### config.mk
export PLATFORM = ihp-sg13g2
export DESIGN_NAME = rib_arbiter
export DESIGN_NICKNAME = d
export VERILOG_FILES = /design/src/rtl/rib_arbiter.sv
export SDC_FILE = /design/constraint.sdc
export NUM_CORES = 1
export LEC_CHECK = 0
export ABC_AREA = 1
export BUFFER_PORTS_ARGS = -buffer_cell sg13g2_buf_4
export CAP_MARGIN = 20
export CORE_UTILIZATION = 45
export CTS_BUF_LIST = sg13g2_buf_4
export DETAILED_ROUTE_END_ITERATION = 12
export GPL_ROUTABILITY_DRIVEN = 1
export GPL_TIMING_DRIVEN = 0
export PLACE_DENSITY = 0.68
export SETUP_SLACK_MARGIN = 0.15
export SLEW_MARGIN = 20
export SYNTH_ARGS = -nofsm -noshare
export SYNTH_HDL_FRONTEND = slang
export SYNTH_SLANG_ARGS = --single-unit
### constraint.sdc
create_clock -name clk -period 1.1 [get_ports clk]
set_input_delay 0.11 -clock clk [delete_from_list [all_inputs] [get_ports clk]]
set_output_delay 0.11 -clock clk [all_outputs]
set_load 0.01 [all_outputs]
### src/rtl/rib_arbiter.sv
// -----------------------------------------------------------------------------
// rib_arbiter
//
// Registered round-robin arbiter for the 4-master RIB interconnect. It samples
// the master requests and registers a one-hot grant plus the encoded owner
// index that steers the RIB address/data muxes. It also handles tenure limits,
// bus locking and a high-priority (debug) master override, and it produces the
// pipeline hold flag for the core.
//
// Parameters:
//   MAX_TENURE   cycles an unlocked owner may keep the bus while another
//                master waits (0 disables tenure preemption)
//   PRIO_MASTER  master index that bypasses round-robin and preempts
//                unlocked owners
//   FETCH_MASTER master index of the instruction-fetch port; its grant does
//                not stall the pipeline
//
// Ports:
//   clk          system clock, rising edge
//   rst          asynchronous active-high reset
//   req_i[3:0]   per-master bus request
//   lock_i[3:0]  per-master lock; a locked owner is never preempted
//   gnt_o[3:0]   registered one-hot grant (all zero when idle)
//   gnt_id_o     registered owner index, meaningful when gnt_valid_o=1
//   gnt_valid_o  some master owns the bus
//   hold_flag_o  combinational pipeline stall request
//   timeout_o    one-cycle pulse when an owner loses the bus to the tenure limit
// -----------------------------------------------------------------------------
module rib_arbiter #(
  parameter int MAX_TENURE   = 16,
  parameter int PRIO_MASTER  = 3,
  parameter int FETCH_MASTER = 1
) (
  input  logic       clk,
  input  logic       rst,
  input  logic [3:0] req_i,
  input  logic [3:0] lock_i,
  output logic [3:0] gnt_o,
  output logic [1:0] gnt_id_o,
  output logic       gnt_valid_o,
  output logic       hold_flag_o,
  output logic       timeout_o
);

  // Tenure counter only needs to reach MAX_TENURE-1.
  localparam int              TW          = (MAX_TENURE > 2) ? $clog2(MAX_TENURE) : 1;
  localparam int              TEN_LAST_I  = (MAX_TENURE > 0) ? MAX_TENURE - 1 : 0;
  localparam logic [TW-1:0]   TEN_LAST    = TW'(TEN_LAST_I);
  localparam logic            TENURE_EN   = (MAX_TENURE != 0);
  localparam logic [1:0]      PRIO_ID     = 2'(PRIO_MASTER);
  localparam logic [1:0]      FETCH_ID    = 2'(FETCH_MASTER);
  localparam logic [3:0]      FETCH_MASK  = 4'(1) << FETCH_MASTER;

  typedef enum logic {
    IDLE = 1'b0,
    BUSY = 1'b1
  } state_t;

  state_t        r_state;
  logic [1:0]    r_gnt_id;
  logic [1:0]    r_rr_ptr;
  logic [TW-1:0] r_tenure;
  logic [3:0]    r_gnt;
  logic          r_timeout;

  state_t        w_state_next;
  logic [1:0]    w_gnt_id_next;
  logic [1:0]    w_rr_ptr_next;
  logic [TW-1:0] w_tenure_next;
  logic [3:0]    w_gnt_next;
  logic          w_timeout_next;

  logic [3:0]    w_owner_oh;
  logic [3:0]    w_others;
  logic          w_owner_req;
  logic          w_owner_lock;

  // Priority master wins outright; otherwise search upward from the slot
  // after the last owner, wrapping. k=4 wraps back onto ptr itself.
  function automatic logic [1:0] pick(input logic [3:0] mask, input logic [1:0] ptr);
    logic [1:0] idx;
    logic       found;
    pick  = ptr;
    found = 1'b0;
    if (mask[PRIO_ID]) begin
      pick = PRIO_ID;
    end else begin
      for (int k = 1; k <= 4; k++) begin
        idx = ptr + 2'(k);
        if (!found && mask[idx]) begin
          pick  = idx;
          found = 1'b1;
        end
      end
    end
  endfunction

  // One-hot views of the current owner and the next grant.
  genvar gi;
  generate
    for (gi = 0; gi < 4; gi++) begin : g_onehot
      assign w_owner_oh[gi] = (r_gnt_id == 2'(gi));
      assign w_gnt_next[gi] = (w_state_next == BUSY) && (w_gnt_id_next == 2'(gi));
    end
  endgenerate

  assign w_others     = req_i & ~w_owner_oh;
  assign w_owner_req  = req_i[r_gnt_id];
  assign w_owner_lock = lock_i[r_gnt_id];

  always_ff @(posedge clk or posedge rst) begin
    if (rst) begin
      r_state   <= IDLE;
      r_gnt_id  <= 2'd0;
      r_rr_ptr  <= 2'd3;  // master 0 wins the first round-robin pick
      r_tenure  <= '0;
      r_gnt     <= 4'd0;
      r_timeout <= 1'b0;
    end else begin
      r_state   <= w_state_next;
      r_gnt_id  <= w_gnt_id_next;
      r_rr_ptr  <= w_rr_ptr_next;
      r_tenure  <= w_tenure_next;
      r_gnt     <= w_gnt_next;
      r_timeout <= w_timeout_next;
    end
  end

  always_comb begin
    w_state_next   = r_state;
    w_gnt_id_next  = r_gnt_id;
    w_rr_ptr_next  = r_rr_ptr;
    w_tenure_next  = r_tenure;
    w_timeout_next = 1'b0;

    case (r_state)
      IDLE: begin
        if (|req_i) begin
          w_state_next  = BUSY;
          w_gnt_id_next = pick(req_i, r_rr_ptr);
          w_rr_ptr_next = w_gnt_id_next;
          w_tenure_next = '0;
        end
      end

      BUSY: begin
        if (!w_owner_req) begin
          // Release wins over everything, including a same-cycle tenure
          // expiry, so no timeout pulse here. Handoff is back-to-back.
          if (|req_i) begin
            w_gnt_id_next = pick(req_i, r_rr_ptr);
            w_rr_ptr_next = w_gnt_id_next;
            w_tenure_next = '0;
          end else begin
            w_state_next  = IDLE;
            w_tenure_next = '0;
          end
        end else if (req_i[PRIO_ID] && (r_gnt_id != PRIO_ID) && !w_owner_lock) begin
          w_gnt_id_next = PRIO_ID;
          w_rr_ptr_next = PRIO_ID;
          w_tenure_next = '0;
        end else if (TENURE_EN && (r_tenure == TEN_LAST) && !w_owner_lock && (|w_others)) begin
          w_gnt_id_next  = pick(w_others, r_rr_ptr);
          w_rr_ptr_next  = w_gnt_id_next;
          w_tenure_next  = '0;
          w_timeout_next = 1'b1;
        end else if (TENURE_EN && (r_tenure != TEN_LAST)) begin
          w_tenure_next = r_tenure + 1'b1;
        end
      end

      default: begin
        w_state_next = IDLE;
      end
    endcase
  end

  assign gnt_o       = r_gnt;
  assign gnt_id_o    = r_gnt_id;
  assign gnt_valid_o = (r_state == BUSY);
  assign timeout_o   = r_timeout;

  // Stall whenever a non-fetch master owns the bus or is asking for it.
  assign hold_flag_o = (gnt_valid_o && (r_gnt_id != FETCH_ID)) || (|(req_i & ~FETCH_MASK));

endmodule

==> summary.json, run 1 <==
{
  "max_slew_margin": {"value": 0.902},
  "io-pin-count": {"value": 19},
  "postSynth.topFlopCell": {"value": "dfrbpq_1"},
  "cp_slowest_cell": {"value": "dfrbpq_2"},
  "power.density_cell_area": {"value": 1220, "unit": "nW/µm²"},
  "insertedDiodeCount": {"value": 0},
  "worst_setup_slack_for_register_to_register_paths": {"value": -0.21, "unit": "ns"},
  "cts_tree": {"value": "done"},
  "via_count_of_the_first_global_routing_pass": {"value": 1351},
  "synth_fp_nets": {"value": 202},
  "globalRoutemetal3Util": {"value": 0.0849},
  "place.gp.congestion": {"value": 0.488},
  "wl_per_cell": {"value": 19.9, "unit": "µm"},
  "design.die.area": {"value": 10900, "unit": "µm²"},
  "area.sequential": {"value": 693, "unit": "µm²"},
  "count_of_tritonroute_iterations_in_the_first_routing_pass": {"value": 4},
  "critical_path.most_common_cell": {"value": "nand2_2"},
  "cells_after_synthesis": {"value": 192},
  "antenna_violating_nets_post_route": {"value": 0},
  "metal2_usage": {"value": 0.180},
  "min_period": {"value": 1.31, "unit": "ns"},
  "drt_wl_total": {"value": 5.05, "unit": "mm"},
  "share_comb_of_total_power": {"value": 0.653},
  "grt_overflow_total": {"value": 0},
  "holdCritStartpoint": {"value": "req_i[3]"},
  "sequential_cell_area_fraction_in_the_yosys_report": {"value": 0.315},
  "pwr-share-seq": {"value": 0.292},
  "worstHoldPathCells": {"value": 4},
  "clockBufferDepth": {"value": 2},
  "numClockSinks": {"value": 14},
  "portBuffers": {"value": 18},
  "drive_gt1_frac": {"value": 0.382},
  "n_tap_cell": {"value": 0},
  "metal4_resource_use_gr": {"value": 0.00271},
  "power.ir.vdd_worst": {"value": 12.3, "unit": "mV"},
  "syn_area_per_cell": {"value": 11.3, "unit": "µm²"},
  "grt_pass1_wl": {"value": 7.96, "unit": "mm"},
  "clock.fmax": {"value": 0.762, "unit": "GHz"},
  "worst_skew_pair.late_latency": {"value": 0.17, "unit": "ns"},
  "drt_drc_violations_left": {"value": 0},
  "layout.nets": {"value": 265},
  "critical_path_class": {"value": "reg2reg"},
  "htreeDepth": {"value": 1},
  "initial_antenna_violation_count": {"value": 0},
  "failed_checks": {"value": "negative setup slack"},
  "area_of_the_core": {"value": 4700, "unit": "µm²"},
  "power_switching_share": {"value": 0.422},
  "area_overhead_vs_synth": {"value": 37.2, "unit": "%"},
  "die_x": {"value": 105, "unit": "µm"},
  "fin_hold_ws": {"value": 0.198, "unit": "ns"},
  "total_power_draw": {"value": 3.64, "unit": "mW"},
  "mappedNetlistArea": {"value": 2180, "unit": "µm²"},
  "gr-usage-all-layers": {"value": 0.0635},
  "initial_core_util": {"value": 0.463},
  "ctsRootBufferMaster": {"value": "buf_4"},
  "hold_violations": {"value": 0},
  "pwr-share-clk": {"value": 0.055},
  "num_rows": {"value": 18},
  "fin_skew": {"value": 0.00159, "unit": "ns"},
  "grt_max_degree": {"value": 9},
  "cp-start-kind": {"value": "flip-flop"},
  "worst_r2r_startpoint": {"value": "r_rr_ptr[0]"},
  "post-synth-top-area-fraction": {"value": 0.315},
  "worst-slew-pin-transition": {"value": 0.247, "unit": "ns"},
  "iteration_0_drc_count_of_the_detailed_router": {"value": 91},
  "maxSlewViolCount": {"value": 0},
  "worst-path-max-fanout": {"value": 3},
  "post_synth_num_cell_types": {"value": 24},
  "floorplan.die.height": {"value": 105, "unit": "µm"},
  "ys_seq_elements": {"value": 14},
  "internal_power": {"value": 2.10, "unit": "mW"},
  "synth.most_common_cell": {"value": "nand2_1"},
  "worst-endpoint-arrival": {"value": 1.36, "unit": "ns"},
  "synth_area_leader_cell": {"value": "dfrbpq_1"},
  "critical-path-top-delay-family": {"value": "simple AND/OR/NAND/NOR gates"},
  "synth_top_cells_by_count": {"value": "54 x nand2_1, 28 x inv_1, 19 x nor2_1"},
  "critPathBufInv": {"value": 2},
  "grt-busiest-layer": {"value": "Metal2"},
  "yosysWarningCount": {"value": 1},
  "post_synth_main_area_contributors": {"value": "dfrbpq_1 31%, nand2_1 18%, inv_1 7.0%"},
  "r2r_end": {"value": "gnt_o[3]"},
  "setup.worst_path.end_class": {"value": "flip-flop"},
  "period_share": {"value": 1.19},
  "max-cap-violations": {"value": 0},
  "switchingPower": {"value": 1.53, "unit": "mW"},
  "worstPathRequired": {"value": 1.15, "unit": "ns"},
  "multi_input_area": {"value": 1450, "unit": "µm²"},
  "max_stage_delay": {"value": 0.21, "unit": "ns"},
  "drt-vias-per-instance": {"value": 5.79},
  "drv_fanout": {"value": 0},
  "fill_cells": {"value": 254},
  "worst_hold_path.endpoint": {"value": "r_rr_ptr[0]"},
  "setup_viol_count_final": {"value": 13},
  "dp_hpwl": {"value": 3.38, "unit": "mm"},
  "cp_cell_sequence": {"value": "buf_8 > xnor2_1 > buf_1 > nand3_1 > nand2_2 > nand2_2 > nand2_2 > xnor2_1 > nand2_2 > nor2b_2 > nor2b_1"},
  "reg2reg_depth": {"value": 11},
  "final.setup.worst_slack": {"value": -0.212, "unit": "ns"},
  "grt_setup_unrepaired": {"value": "true"},
  "leakagePower": {"value": 128, "unit": "nW"},
  "worst_hold_path_type": {"value": "in2reg"},
  "worst_setup_hold_path_clk_slew": {"value": 0.05, "unit": "ns"},
  "detailroute.via_count": {"value": 1470},
  "status": {"value": "finished, violations left"},
  "tritoncts.num_buffers": {"value": 3}
}
-- logic make-up (layout without fill, tap and decap cells) --
group	after synthesis	after routing	synth area share
compound gates	22	22	0.0982
xor+xnor	5	5	0.0333
buf+inv	31	93	0.0891
flops	14	14	0.315
simple gates	120	120	0.465
-- sequential cells by signal, summed over array words and instances, names as in the netlist --
| register | flops |
|---|---|
| gnt_id_o | 2 |
| gnt_o | 4 |
| gnt_valid_o | 1 |
| r_rr_ptr | 2 |
| r_tenure | 4 |
| timeout_o | 1 |
-- worst min-delay path, cell delays in order --
cell	delay, ns
buf_4	0.10
a21oi_2	0.04
nand3_1	0.04
a22oi_1	0.05
-- layer usage --
metal,vias up,wire (µm)
Metal5,-,0
Metal4,0,523
Metal3,107,1850
Metal2,627,2680
Metal1,736,-
-- power by group through the flow --
stage / logic, mW / clock network (mW) / registers (mW)
CTS: 2.05 / 0.206 / 1.06
global route: 2.61 / 0.221 / 1.08
detailed placement: 1.60 / 0 / 1.08
finish: 2.38 / 0.199 / 1.06
global placement: 1.56 / 0 / 1.07
floorplan: 1.20 / 0 / 1.06
-- worst max-delay path by stage --
| stage | startpoint | end | slack (ns) | cells after the start |
|---|---|---|---|---|
| global route | r_rr_ptr[0] | r_rr_ptr[0] | -0.33 | 11 |
| detailed placement | r_rr_ptr[0] | gnt_o[3] | -0.36 | 11 |
| finish | r_rr_ptr[0] | gnt_o[3] | -0.21 | 11 |
| CTS | r_rr_ptr[0] | gnt_o[1] | -0.18 | 13 |
| floorplan | r_rr_ptr[0] | gnt_o[0] | -0.01 | 12 |
| global placement | r_rr_ptr[1] | gnt_o[1] | -0.19 | 11 |
-- cells in the final DEF (no fill, tap or decap), types with 8 or more instances in the layout --
| master | instances |
|---|---|
| dfrbpq_1 | 10 |
| nand3_1 | 15 |
| inv_1 | 25 |
| nor2_2 | 13 |
| o21ai_1 | 8 |
| buf_1 | 34 |
| buf_4 | 21 |
| nand2_1 | 33 |
| nand2_2 | 34 |
| nor2_1 | 10 |
-- cell type report --
| cell class | count | area share |
|---|---|---|
| multi-input cells | 147 | 0.484 |
| flip-flops and latches | 14 | 0.232 |
| repair buffers | 58 | 0.200 |
| inverters | 30 | 0.0595 |
| clock buffers | 3 | 0.0146 |
| plain buffers | 1 | 0.00789 |
| clock inverters | 1 | 0.00182 |
-- metrics by stage --
step	cell area [µm²]	TNS, ns	instances	util	setup WS, ns
5_1_grt	2990	-3.56	254	0.636	-0.330
6_report	2990	-2.01	254	0.636	-0.212
3_5_place_dp	2470	-2.85	213	0.525	-0.361
2_1_floorplan	2180	-0.0375	192	-	-0.0130
3_3_place_gp	2450	-1.45	210	0.520	-0.190
4_1_cts	2840	-1.43	242	0.603	-0.176
-- what timing repair did --
item | CTS | global route
pin swaps | 18 | 25
hold buffers | 0 | 0
resized for setup | 30 | 19
setup endpoints to repair | 13 | 14
setup buffers | 25 | 12
(Power assumes the default switching activity.)
==> run 2, diff against run 1 <==
--- a/config.mk
+++ b/config.mk
@@ -12,8 +12,7 @@
 export CTS_BUF_LIST = sg13g2_buf_4
 export DETAILED_ROUTE_END_ITERATION = 12
 export GPL_ROUTABILITY_DRIVEN = 1
-export GPL_TIMING_DRIVEN = 0
-export PLACE_DENSITY = 0.68
+export PLACE_DENSITY = 0.65
 export SETUP_SLACK_MARGIN = 0.15
 export SLEW_MARGIN = 20
 export SYNTH_ARGS = -nofsm -noshare
==> constraint.sdc (replaced) <==
create_clock -name clk -period 1.6 [get_ports clk]
set_input_delay 0.16 -clock clk [delete_from_list [all_inputs] [get_ports clk]]
set_output_delay 0.16 -clock clk [all_outputs]
set_load 0.01 [all_outputs]
==> run 2 against run 1 <==
Net effect: total power decreased by 45%; the run now ends clean; first-iteration DRC count decreased by 5.5%; die area unchanged; global-route usage decreased by 0.78 points; design area decreased by 15%; critical path depth unchanged; cell count decreased by 14%; sequential share of layout area increased by 4.1 points; core utilization decreased by 9.6 points; critical endpoint is now gnt_o[0]; worst setup slack improved by 0.49 ns; count of clock-buffer cells in the layout unchanged.
==> summary.json, run 2 (synthesis gave the netlist of run 1 again) <==
{
  "status": {"value": "finished, final reports clean"},
  "cts_tree": {"value": "done"},
  "grt_overflow_total": {"value": 0, "change": "unchanged"},
  "setup_viol_count_final": {"value": 0, "change": "-13"},
  "final.setup.worst_slack": {"value": 0.274, "unit": "ns", "change": "+0.486 ns"},
  "count_of_tritonroute_iterations_in_the_first_routing_pass": {"value": 4, "change": "unchanged"},
  "setup.worst_path.end_class": {"value": "flip-flop"},
  "drt-vias-per-instance": {"value": 5.76, "change": "-0.51%"},
  "fill_cells": {"value": 282, "change": "+11%"},
  "worst-path-max-fanout": {"value": 6, "change": "+3"},
  "antenna_violating_nets_post_route": {"value": 0, "change": "unchanged"},
  "critical_path.most_common_cell": {"value": "nand3_1"},
  "cts-hold-fix-buffers": {"value": 0, "change": "unchanged"},
  "initial_core_util": {"value": 0.463, "change": "unchanged"},
  "dp_hpwl": {"value": 3.38, "unit": "mm", "change": "+0.12%"},
  "wl_per_cell": {"value": 19.4, "unit": "µm", "change": "-2.5%"},
  "cp-start-kind": {"value": "flip-flop"},
  "worst_skew_pair.late_latency": {"value": 0.17, "unit": "ns", "change": "about the same"},
  "power.density_cell_area": {"value": 795, "unit": "nW/µm²", "change": "-35%"},
  "iteration_0_drc_count_of_the_detailed_router": {"value": 86, "change": "-5.5%"},
  "clock.fmax": {"value": 0.754, "unit": "GHz", "change": "-1.1%"},
  "portBuffers": {"value": 18, "change": "unchanged"},
  "switchingPower": {"value": 837, "unit": "µW", "change": "-45%"},
  "final_common_cell": {"value": "nand2_1"},
  "leakagePower": {"value": 148, "unit": "nW", "change": "+16%"},
  "initial_antenna_violation_count": {"value": 0, "change": "unchanged"},
  "dpl-instance-area": {"value": 2430, "unit": "µm²", "change": "-1.5%"},
  "num_rows": {"value": 18, "change": "unchanged"},
  "share_comb_of_total_power": {"value": 0.566, "change": "-0.087"},
  "drt_wl_total": {"value": 4.24, "unit": "mm", "change": "-16%"},
  "min_period": {"value": 1.33, "unit": "ns", "change": "+0.0139 ns"},
  "fin_setup_tns": {"value": 0, "unit": "ns", "change": "+2.01 ns"},
  "drive_gt1_frac": {"value": 0.247, "change": "-0.135"},
  "place_worst_setup_slack": {"value": 0.184, "unit": "ns", "change": "+0.545 ns"},
  "n_tap_cell": {"value": 0, "change": "unchanged"},
  "fin_skew": {"value": 0.00157, "unit": "ns", "change": "-0.0000165 ns"},
  "max_slew_margin": {"value": 0.899, "change": "-0.00246"},
  "max-cap-violations": {"value": 0, "change": "unchanged"},
  "worst_setup_hold_path_clk_slew": {"value": 0.05, "unit": "ns", "change": "about the same"},
  "drt_drc_violations_left": {"value": 0, "change": "unchanged"},
  "design.die.area": {"value": 10900, "unit": "µm²", "change": "unchanged"},
  "worst_hold_path_type": {"value": "in2reg"},
  "die_x": {"value": 105, "unit": "µm", "change": "unchanged"},
  "via_count_of_the_first_global_routing_pass": {"value": 1235, "change": "-8.6%"},
  "place.gp.congestion": {"value": 0.509, "change": "+4.3%"},
  "detailroute.via_count": {"value": 1261, "change": "-14%"},
  "insertedDiodeCount": {"value": 0, "change": "unchanged"},
  "tritoncts.num_buffers": {"value": 3, "change": "unchanged"},
  "io-pin-count": {"value": 19, "change": "unchanged"},
  "grt_setup_unrepaired": {"value": "false"},
  "hold_violations": {"value": 0, "change": "unchanged"},
  "worst-endpoint-arrival": {"value": 1.38, "unit": "ns", "change": "+0.02 ns"},
  "ctsRootBufferMaster": {"value": "buf_4"},
  "grt_max_degree": {"value": 9, "change": "unchanged"},
  "max_stage_delay": {"value": 0.22, "unit": "ns", "change": "about the same"},
  "grt_pass1_wl": {"value": 7.00, "unit": "mm", "change": "-12%"},
  "area_overhead_vs_synth": {"value": 16.4, "unit": "%"},
  "gr-usage-all-layers": {"value": 0.0557, "change": "-0.00783"},
  "worst-slew-pin-transition": {"value": 0.253, "unit": "ns", "change": "+0.00618 ns"},
  "numClockSinks": {"value": 14, "change": "unchanged"},
  "cp_slowest_cell": {"value": "dfrbpq_2"},
  "clockBufferDepth": {"value": 2, "change": "unchanged"},
  "period_share": {"value": 0.829, "change": "-0.364"},
  "worstPathRequired": {"value": 1.65, "unit": "ns", "change": "+0.50 ns"},
  "internal_power": {"value": 1.18, "unit": "mW", "change": "-44%"},
  "finalInstanceArea": {"value": 2540, "unit": "µm²", "change": "-15%"},
  "drv_fanout": {"value": 0, "change": "unchanged"},
  "power_switching_share": {"value": 0.415, "change": "-0.00672"},
  "htreeDepth": {"value": 1, "change": "unchanged"},
  "pwr-share-seq": {"value": 0.365, "change": "+0.073"},
  "power.ir.vdd_worst": {"value": 13.8, "unit": "mV", "change": "+12%"},
  "floorplan.die.height": {"value": 105, "unit": "µm", "change": "unchanged"},
  "cp_cell_sequence": {"value": "buf_1 > xnor2_1 > buf_2 > nand3_1 > nand2_1 > nand3_1 > nand2_1 > nand3_1 > nand2_2 > nand3_1 > nor2_1"},
  "fin_util": {"value": 0.539, "change": "-0.0964"},
  "pwr-share-clk": {"value": 0.069, "change": "+0.014"},
  "layout.nets": {"value": 231, "change": "-13%"},
  "maxSlewViolCount": {"value": 0, "change": "unchanged"},
  "area_of_the_core": {"value": 4700, "unit": "µm²", "change": "unchanged"},
  "most-common-layout-cells": {"value": "53 x nand2_1, 27 x inv_1, 22 x buf_4"},
  "critical_path_class": {"value": "reg2reg"}
}
-- run 2: cell type report --
class / count / area (µm²) / share of cell area
multi-input cells: 147 / 1310 / 0.515
flip-flops and latches: 14 / 693 / 0.273
repair buffers: 25 / 321 / 0.127
inverters: 30 / 172 / 0.0680
clock buffers: 3 / 43.5 / 0.0172
-- run 2: power groups by stage --
stage                     clock network (mW)  logic (mW)  registers [mW]
after global routing                   0.156        1.29           0.746
after detailed placement                   0        1.07           0.731
after CTS                              0.145        1.07           0.724
after global placement                     0        1.05           0.730
final                                  0.139        1.14           0.736
after floorplan                            0       0.824           0.723
-- run 2: worst paths after layout --
path / start / to / slack, ns / depth (start not counted)
worst max-delay path: r_rr_ptr[0] / gnt_o[0] / 0.27 / 11
worst min-delay path: req_i[3] / r_rr_ptr[0] / 0.25 / 4
worst max register to register: r_rr_ptr[0] / gnt_o[0] / 0.27 / 11
worst min register to register: r_tenure[2] / r_tenure[2] / 0.30 / 2
max in group asynchronous: rst / gnt_o[1] / 0.98 / 3
min in group asynchronous: rst / gnt_id_o[1] / 0.32 / 2
-- run 2: through the flow --
stage               power [mW]  instances  hold WS [ns]
global placement          1.78        211         0.285
CTS                       1.94        214         0.249
detailed placement        1.80        211         0.289
floorplan                 1.55        192         0.268
finish                    2.02        219         0.251
global route              2.19        219         0.252
-- run 2: metal layers --
metal,GRT usage,up-vias,wire length [µm]
Metal4,0,0,107
Metal3,0.0872,27,1780
Metal2,0.143,568,2360
Metal1,-,666,-
Metal5,0,-,0
-- run 2: worst max-delay path, delay by kind of cell (launching register included) --
family,cells,cell delay (ns)
simple gates,8,0.63
flops,1,0.22
xor+xnor,1,0.12
buf+inv,2,0.22
-- run 2: repair_timing --
action,in CTS,in global routing
setup buffers,0,5
resized for setup,0,9
setup endpoints to repair,0,9
==> run 3, diff against run 2 <==
--- a/config.mk
+++ b/config.mk
@@ -5,14 +5,14 @@
 export SDC_FILE = /design/constraint.sdc
 export NUM_CORES = 1
 export LEC_CHECK = 0
-export ABC_AREA = 1
+export ABC_AREA = 0
 export BUFFER_PORTS_ARGS = -buffer_cell sg13g2_buf_4
 export CAP_MARGIN = 20
 export CORE_UTILIZATION = 45
 export CTS_BUF_LIST = sg13g2_buf_4
 export DETAILED_ROUTE_END_ITERATION = 12
 export GPL_ROUTABILITY_DRIVEN = 1
-export PLACE_DENSITY = 0.65
+export PLACE_DENSITY = 0.69
 export SETUP_SLACK_MARGIN = 0.15
 export SLEW_MARGIN = 20
 export SYNTH_ARGS = -nofsm -noshare
==> constraint.sdc (replaced) <==
create_clock -name clk -period 1.2 [get_ports clk]
set_input_delay 0.12 -clock clk [delete_from_list [all_inputs] [get_ports clk]]
set_output_delay 0.12 -clock clk [all_outputs]
set_load 0.01 [all_outputs]
==> run 3 against run 2 <==
Net effect: the run now ends with negative setup slack unresolved; wire length rose by 5.8%; synthesized area fell by 16%; global-route usage up 0.62 points; register-to-register slack got worse by 0.37 ns; highest routed layer unchanged.
==> summary.json, run 3 <==
{
  "iteration_0_drc_count_of_the_detailed_router": {"value": 158, "change": "+84%"},
  "design.die.area": {"value": 9780, "unit": "µm²", "change": "-11%"},
  "syn_area_per_cell": {"value": 15.4, "unit": "µm²", "change": "+36%"},
  "cells_after_synthesis": {"value": 119, "change": "-38%"},
  "drt_wl_total": {"value": 4.49, "unit": "mm", "change": "+5.8%"},
  "area_overhead_vs_synth": {"value": 43.1, "unit": "%"},
  "setup.worst_path.end_class": {"value": "flip-flop"},
  "total_power_draw": {"value": 2.69, "unit": "mW", "change": "+33%"},
  "area_of_the_core": {"value": 3830, "unit": "µm²", "change": "-19%"},
  "wirelength_metal2": {"value": 2.27, "unit": "mm", "change": "-3.8%"},
  "worst_skew_pair.late_latency": {"value": 0.18, "unit": "ns", "change": "about the same"},
  "count_of_tritonroute_iterations_in_the_first_routing_pass": {"value": 4, "change": "unchanged"},
  "wl_per_cell": {"value": 23.9, "unit": "µm", "change": "+23%"},
  "htreeDepth": {"value": 1, "change": "unchanged"},
  "die_x": {"value": 98.9, "unit": "µm", "change": "-5.4%"},
  "drt-vias-per-instance": {"value": 6.05, "change": "+5.1%"},
  "clock.fmax": {"value": 0.769, "unit": "GHz", "change": "+2.0%"},
  "worst-path-max-fanout": {"value": 5, "change": "-1"},
  "status": {"value": "finished, violations left"},
  "worst-endpoint-arrival": {"value": 1.36, "unit": "ns", "change": "-0.02 ns"},
  "final_common_cell": {"value": "buf_1"},
  "post_synth_num_cell_types": {"value": 28, "change": "+17%"},
  "yosysWarningCount": {"value": 1, "change": "unchanged"},
  "worst_r2r_startpoint": {"value": "gnt_id_o[1]"},
  "drt_drc_violations_left": {"value": 0, "change": "unchanged"},
  "tritoncts.num_buffers": {"value": 3, "change": "unchanged"},
  "share_comb_of_total_power": {"value": 0.574, "change": "+0.008"},
  "insertedDiodeCount": {"value": 0, "change": "unchanged"},
  "pwr-share-seq": {"value": 0.352, "change": "-0.013"},
  "fin_skew": {"value": 0.00419, "unit": "ns", "change": "+0.00262 ns"},
  "synth_fp_nets": {"value": 129, "change": "-36%"},
  "fin_setup_tns": {"value": -0.824, "unit": "ns", "change": "-0.824 ns"},
  "synth_top_cells_by_count": {"value": "14 x dfrbpq_1, 11 x o21ai_1, 10 x a21oi_1"},
  "power_switching_share": {"value": 0.321, "change": "-0.0941"},
  "fill_cells": {"value": 180, "change": "-36%"},
  "cts_tree": {"value": "done"},
  "detailroute.wirelength.metal4": {"value": 320, "unit": "µm", "change": "+200%"},
  "gr-usage-all-layers": {"value": 0.0619, "change": "+0.00618"},
  "power.ir.vdd_worst": {"value": 5.27, "unit": "mV", "change": "-62%"},
  "floorplan.die.height": {"value": 98.9, "unit": "µm", "change": "-5.4%"},
  "clockBufferDepth": {"value": 2, "change": "unchanged"},
  "synth_area_leader_cell": {"value": "dfrbpq_1"},
  "grt_overflow_total": {"value": 0, "change": "unchanged"},
  "io-pin-count": {"value": 19, "change": "unchanged"},
  "critical_path_class": {"value": "reg2reg"},
  "power.density_cell_area": {"value": 1020, "unit": "nW/µm²", "change": "+29%"},
  "dp_hpwl": {"value": 2.94, "unit": "mm", "change": "-13%"},
  "grt_setup_unrepaired": {"value": "true"},
  "n_tap_cell": {"value": 0, "change": "unchanged"},
  "place.gp.congestion": {"value": 0.567, "change": "+11%"},
  "initial_antenna_violation_count": {"value": 0, "change": "unchanged"},
  "numClockSinks": {"value": 14, "change": "unchanged"},
  "final.setup.worst_slack": {"value": -0.0996, "unit": "ns", "change": "-0.374 ns"},
  "placedCellCount": {"value": 167, "change": "-21%"},
  "finalInstanceArea": {"value": 2630, "unit": "µm²", "change": "+3.7%"},
  "mappedNetlistArea": {"value": 1840, "unit": "µm²", "change": "-16%"},
  "fin_cells": {"value": 188, "change": "-14%"},
  "most-common-layout-cells": {"value": "32 x buf_1, 21 x buf_4, 17 x buf_2"},
  "ctsRootBufferMaster": {"value": "buf_4"},
  "min_period": {"value": 1.30, "unit": "ns", "change": "-0.0260 ns"},
  "dpl-instance-area": {"value": 2280, "unit": "µm²", "change": "-6.3%"},
  "num_rows": {"value": 16, "change": "-2"},
  "worst_setup_hold_path_clk_slew": {"value": 0.05, "unit": "ns", "change": "about the same"},
  "ys_seq_elements": {"value": 14, "change": "unchanged"},
  "maxSlewViolCount": {"value": 0, "change": "unchanged"},
  "synth.most_common_cell": {"value": "dfrbpq_1"},
  "pwr-share-clk": {"value": 0.074, "change": "+0.005"},
  "grt_pass1_wl": {"value": 6.47, "unit": "mm", "change": "-7.5%"},
  "place_worst_setup_slack": {"value": -0.0927, "unit": "ns", "change": "-0.277 ns"},
  "post_synth_main_area_contributors": {"value": "dfrbpq_1 37%, o21ai_1 5.4%, a21oi_1 4.9%"},
  "initial_core_util": {"value": 0.480, "change": "+0.0163"},
  "layout.nets": {"value": 199, "change": "-14%"},
  "post-synth-top-area-fraction": {"value": 0.373, "change": "+0.0584"},
  "drv_fanout": {"value": 0, "change": "unchanged"},
  "worst-slew-pin-transition": {"value": 0.225, "unit": "ns", "change": "-0.0275 ns"},
  "metal3_length": {"value": 1.91, "unit": "mm", "change": "+7.0%"},
  "hold_violations": {"value": 0, "change": "unchanged"},
  "worstPathRequired": {"value": 1.26, "unit": "ns", "change": "-0.39 ns"},
  "worst_hold_path_type": {"value": "in2async"},
  "via_count_of_the_first_global_routing_pass": {"value": 1048, "change": "-15%"},
  "max_slew_margin": {"value": 0.910, "change": "+0.0110"},
  "period_share": {"value": 1.08, "change": "+0.255"},
  "portBuffers": {"value": 18, "change": "unchanged"},
  "leakagePower": {"value": 96.1, "unit": "nW", "change": "-35%"},
  "sequential_cell_area_fraction_in_the_yosys_report": {"value": 0.373, "change": "+0.0584"},
  "postSynth.topFlopCell": {"value": "dfrbpq_1"},
  "failed_checks": {"value": "negative setup slack"},
  "internal_power": {"value": 1.83, "unit": "mW", "change": "+55%"},
  "detailroute.via_count": {"value": 1138, "change": "-9.8%"},
  "max-cap-violations": {"value": 0, "change": "unchanged"},
  "cp-startpoint": {"value": "gnt_id_o[1]"},
  "antenna_violating_nets_post_route": {"value": 0, "change": "unchanged"},
  "switchingPower": {"value": 862, "unit": "µW", "change": "+3.0%"},
  "cp-start-kind": {"value": "flip-flop"},
  "setup_viol_count_final": {"value": 12, "change": "+12"},
  "drive_gt1_frac": {"value": 0.340, "change": "+0.0939"},
  "grt_max_degree": {"value": 9, "change": "unchanged"}
}
==> run 3: changes by cell type in the layout (fill, tap and decap cells not counted), moves of 6 or more <==
cell,change
buf_2,+16
inv_1,-18
nor4_2,+6
nor2_1,-10
buf_1,+27
nand3_1,-14
nand2_2,-12
nand2_1,-45
and3_1,+6
==> run 3: per-layer routing <==
layer	GRT usage	share of wire
Metal5	0	0
Metal4	0	0.071
Metal2	0.164	0.50
Metal3	0.0928	0.42
==> run 3: worst paths after layout <==
kind / endpoint / slack, ns / depth (start not counted)
max reg2reg: gnt_o[3] / -0.1 / 8
min in group clk: r_tenure[3] / 0.32 / 2
min reg2reg: r_tenure[3] / 0.32 / 2
min: gnt_id_o[0] / 0.29 / 2
max: gnt_o[3] / -0.1 / 8
max in group asynchronous: gnt_o[3] / 0.70 / 3
==> run 3: final cells by class <==
class	instances	area, µm²	share of cell area
Clock buffer	3	43.5	0.0166
Timing Repair Buffer	72	766	0.291
Inverter	9	50.8	0.0193
Clock inverter	1	5.44	0.00207
Sequential cell	14	689	0.262
Multi-Input combinational cell	89	1080	0.409
==> run 3: kinds of logic (layout without fill, tap and decap cells) <==
family | after synthesis | after routing | share of synthesized area
AOI/OAI and AO/OA | 30 | 30 | 0.167
DFF | 14 | 14 | 0.373
and+or+nand+nor | 52 | 52 | 0.268
buffers and inverters | 16 | 85 | 0.101
muxes | 7 | 7 | 0.0918
==> run 3: repair_timing <==
| action | in CTS | in global routing |
|---|---|---|
| hold buffers | 0 | 0 |
| gates cloned | 0 | 0 |
| setup endpoints to repair | 13 | 14 |
| pin swaps | 15 | 14 |
| gates resized for setup | 12 | 23 |
| setup buffers | 11 | 6 |
==> run 3: power groups by stage <==
stage / registers [mW] / logic [mW] / clock network (mW)
4_1_cts: 0.944 / 1.23 / 0.200
5_1_grt: 0.964 / 1.65 / 0.216
3_3_place_gp: 0.939 / 1.08 / 0
6_report: 0.948 / 1.54 / 0.198
3_5_place_dp: 0.947 / 1.10 / 0
2_1_floorplan: 0.956 / 0.811 / 0
==> run 3: per-stage QoR <==
| step | utilization | hold slack [ns] |
|---|---|---|
| 4_1_cts | 0.648 | 0.296 |
| 3_5_place_dp | 0.594 | 0.287 |
| 2_1_floorplan | - | 0.263 |
| 5_1_grt | 0.687 | 0.309 |
| 6_report | 0.687 | 0.294 |
| 3_3_place_gp | 0.594 | 0.275 |
==> run 3: worst max-delay path, cell delays in order, from the launching register on <==
cell	delay, ns
dfrbpq_2	0.23
mux2_1	0.18
nor4_2	0.13
buf_1	0.12
nor4_2	0.05
a221oi_1	0.13
buf_2	0.12
nand2b_1	0.09
and3_1	0.12
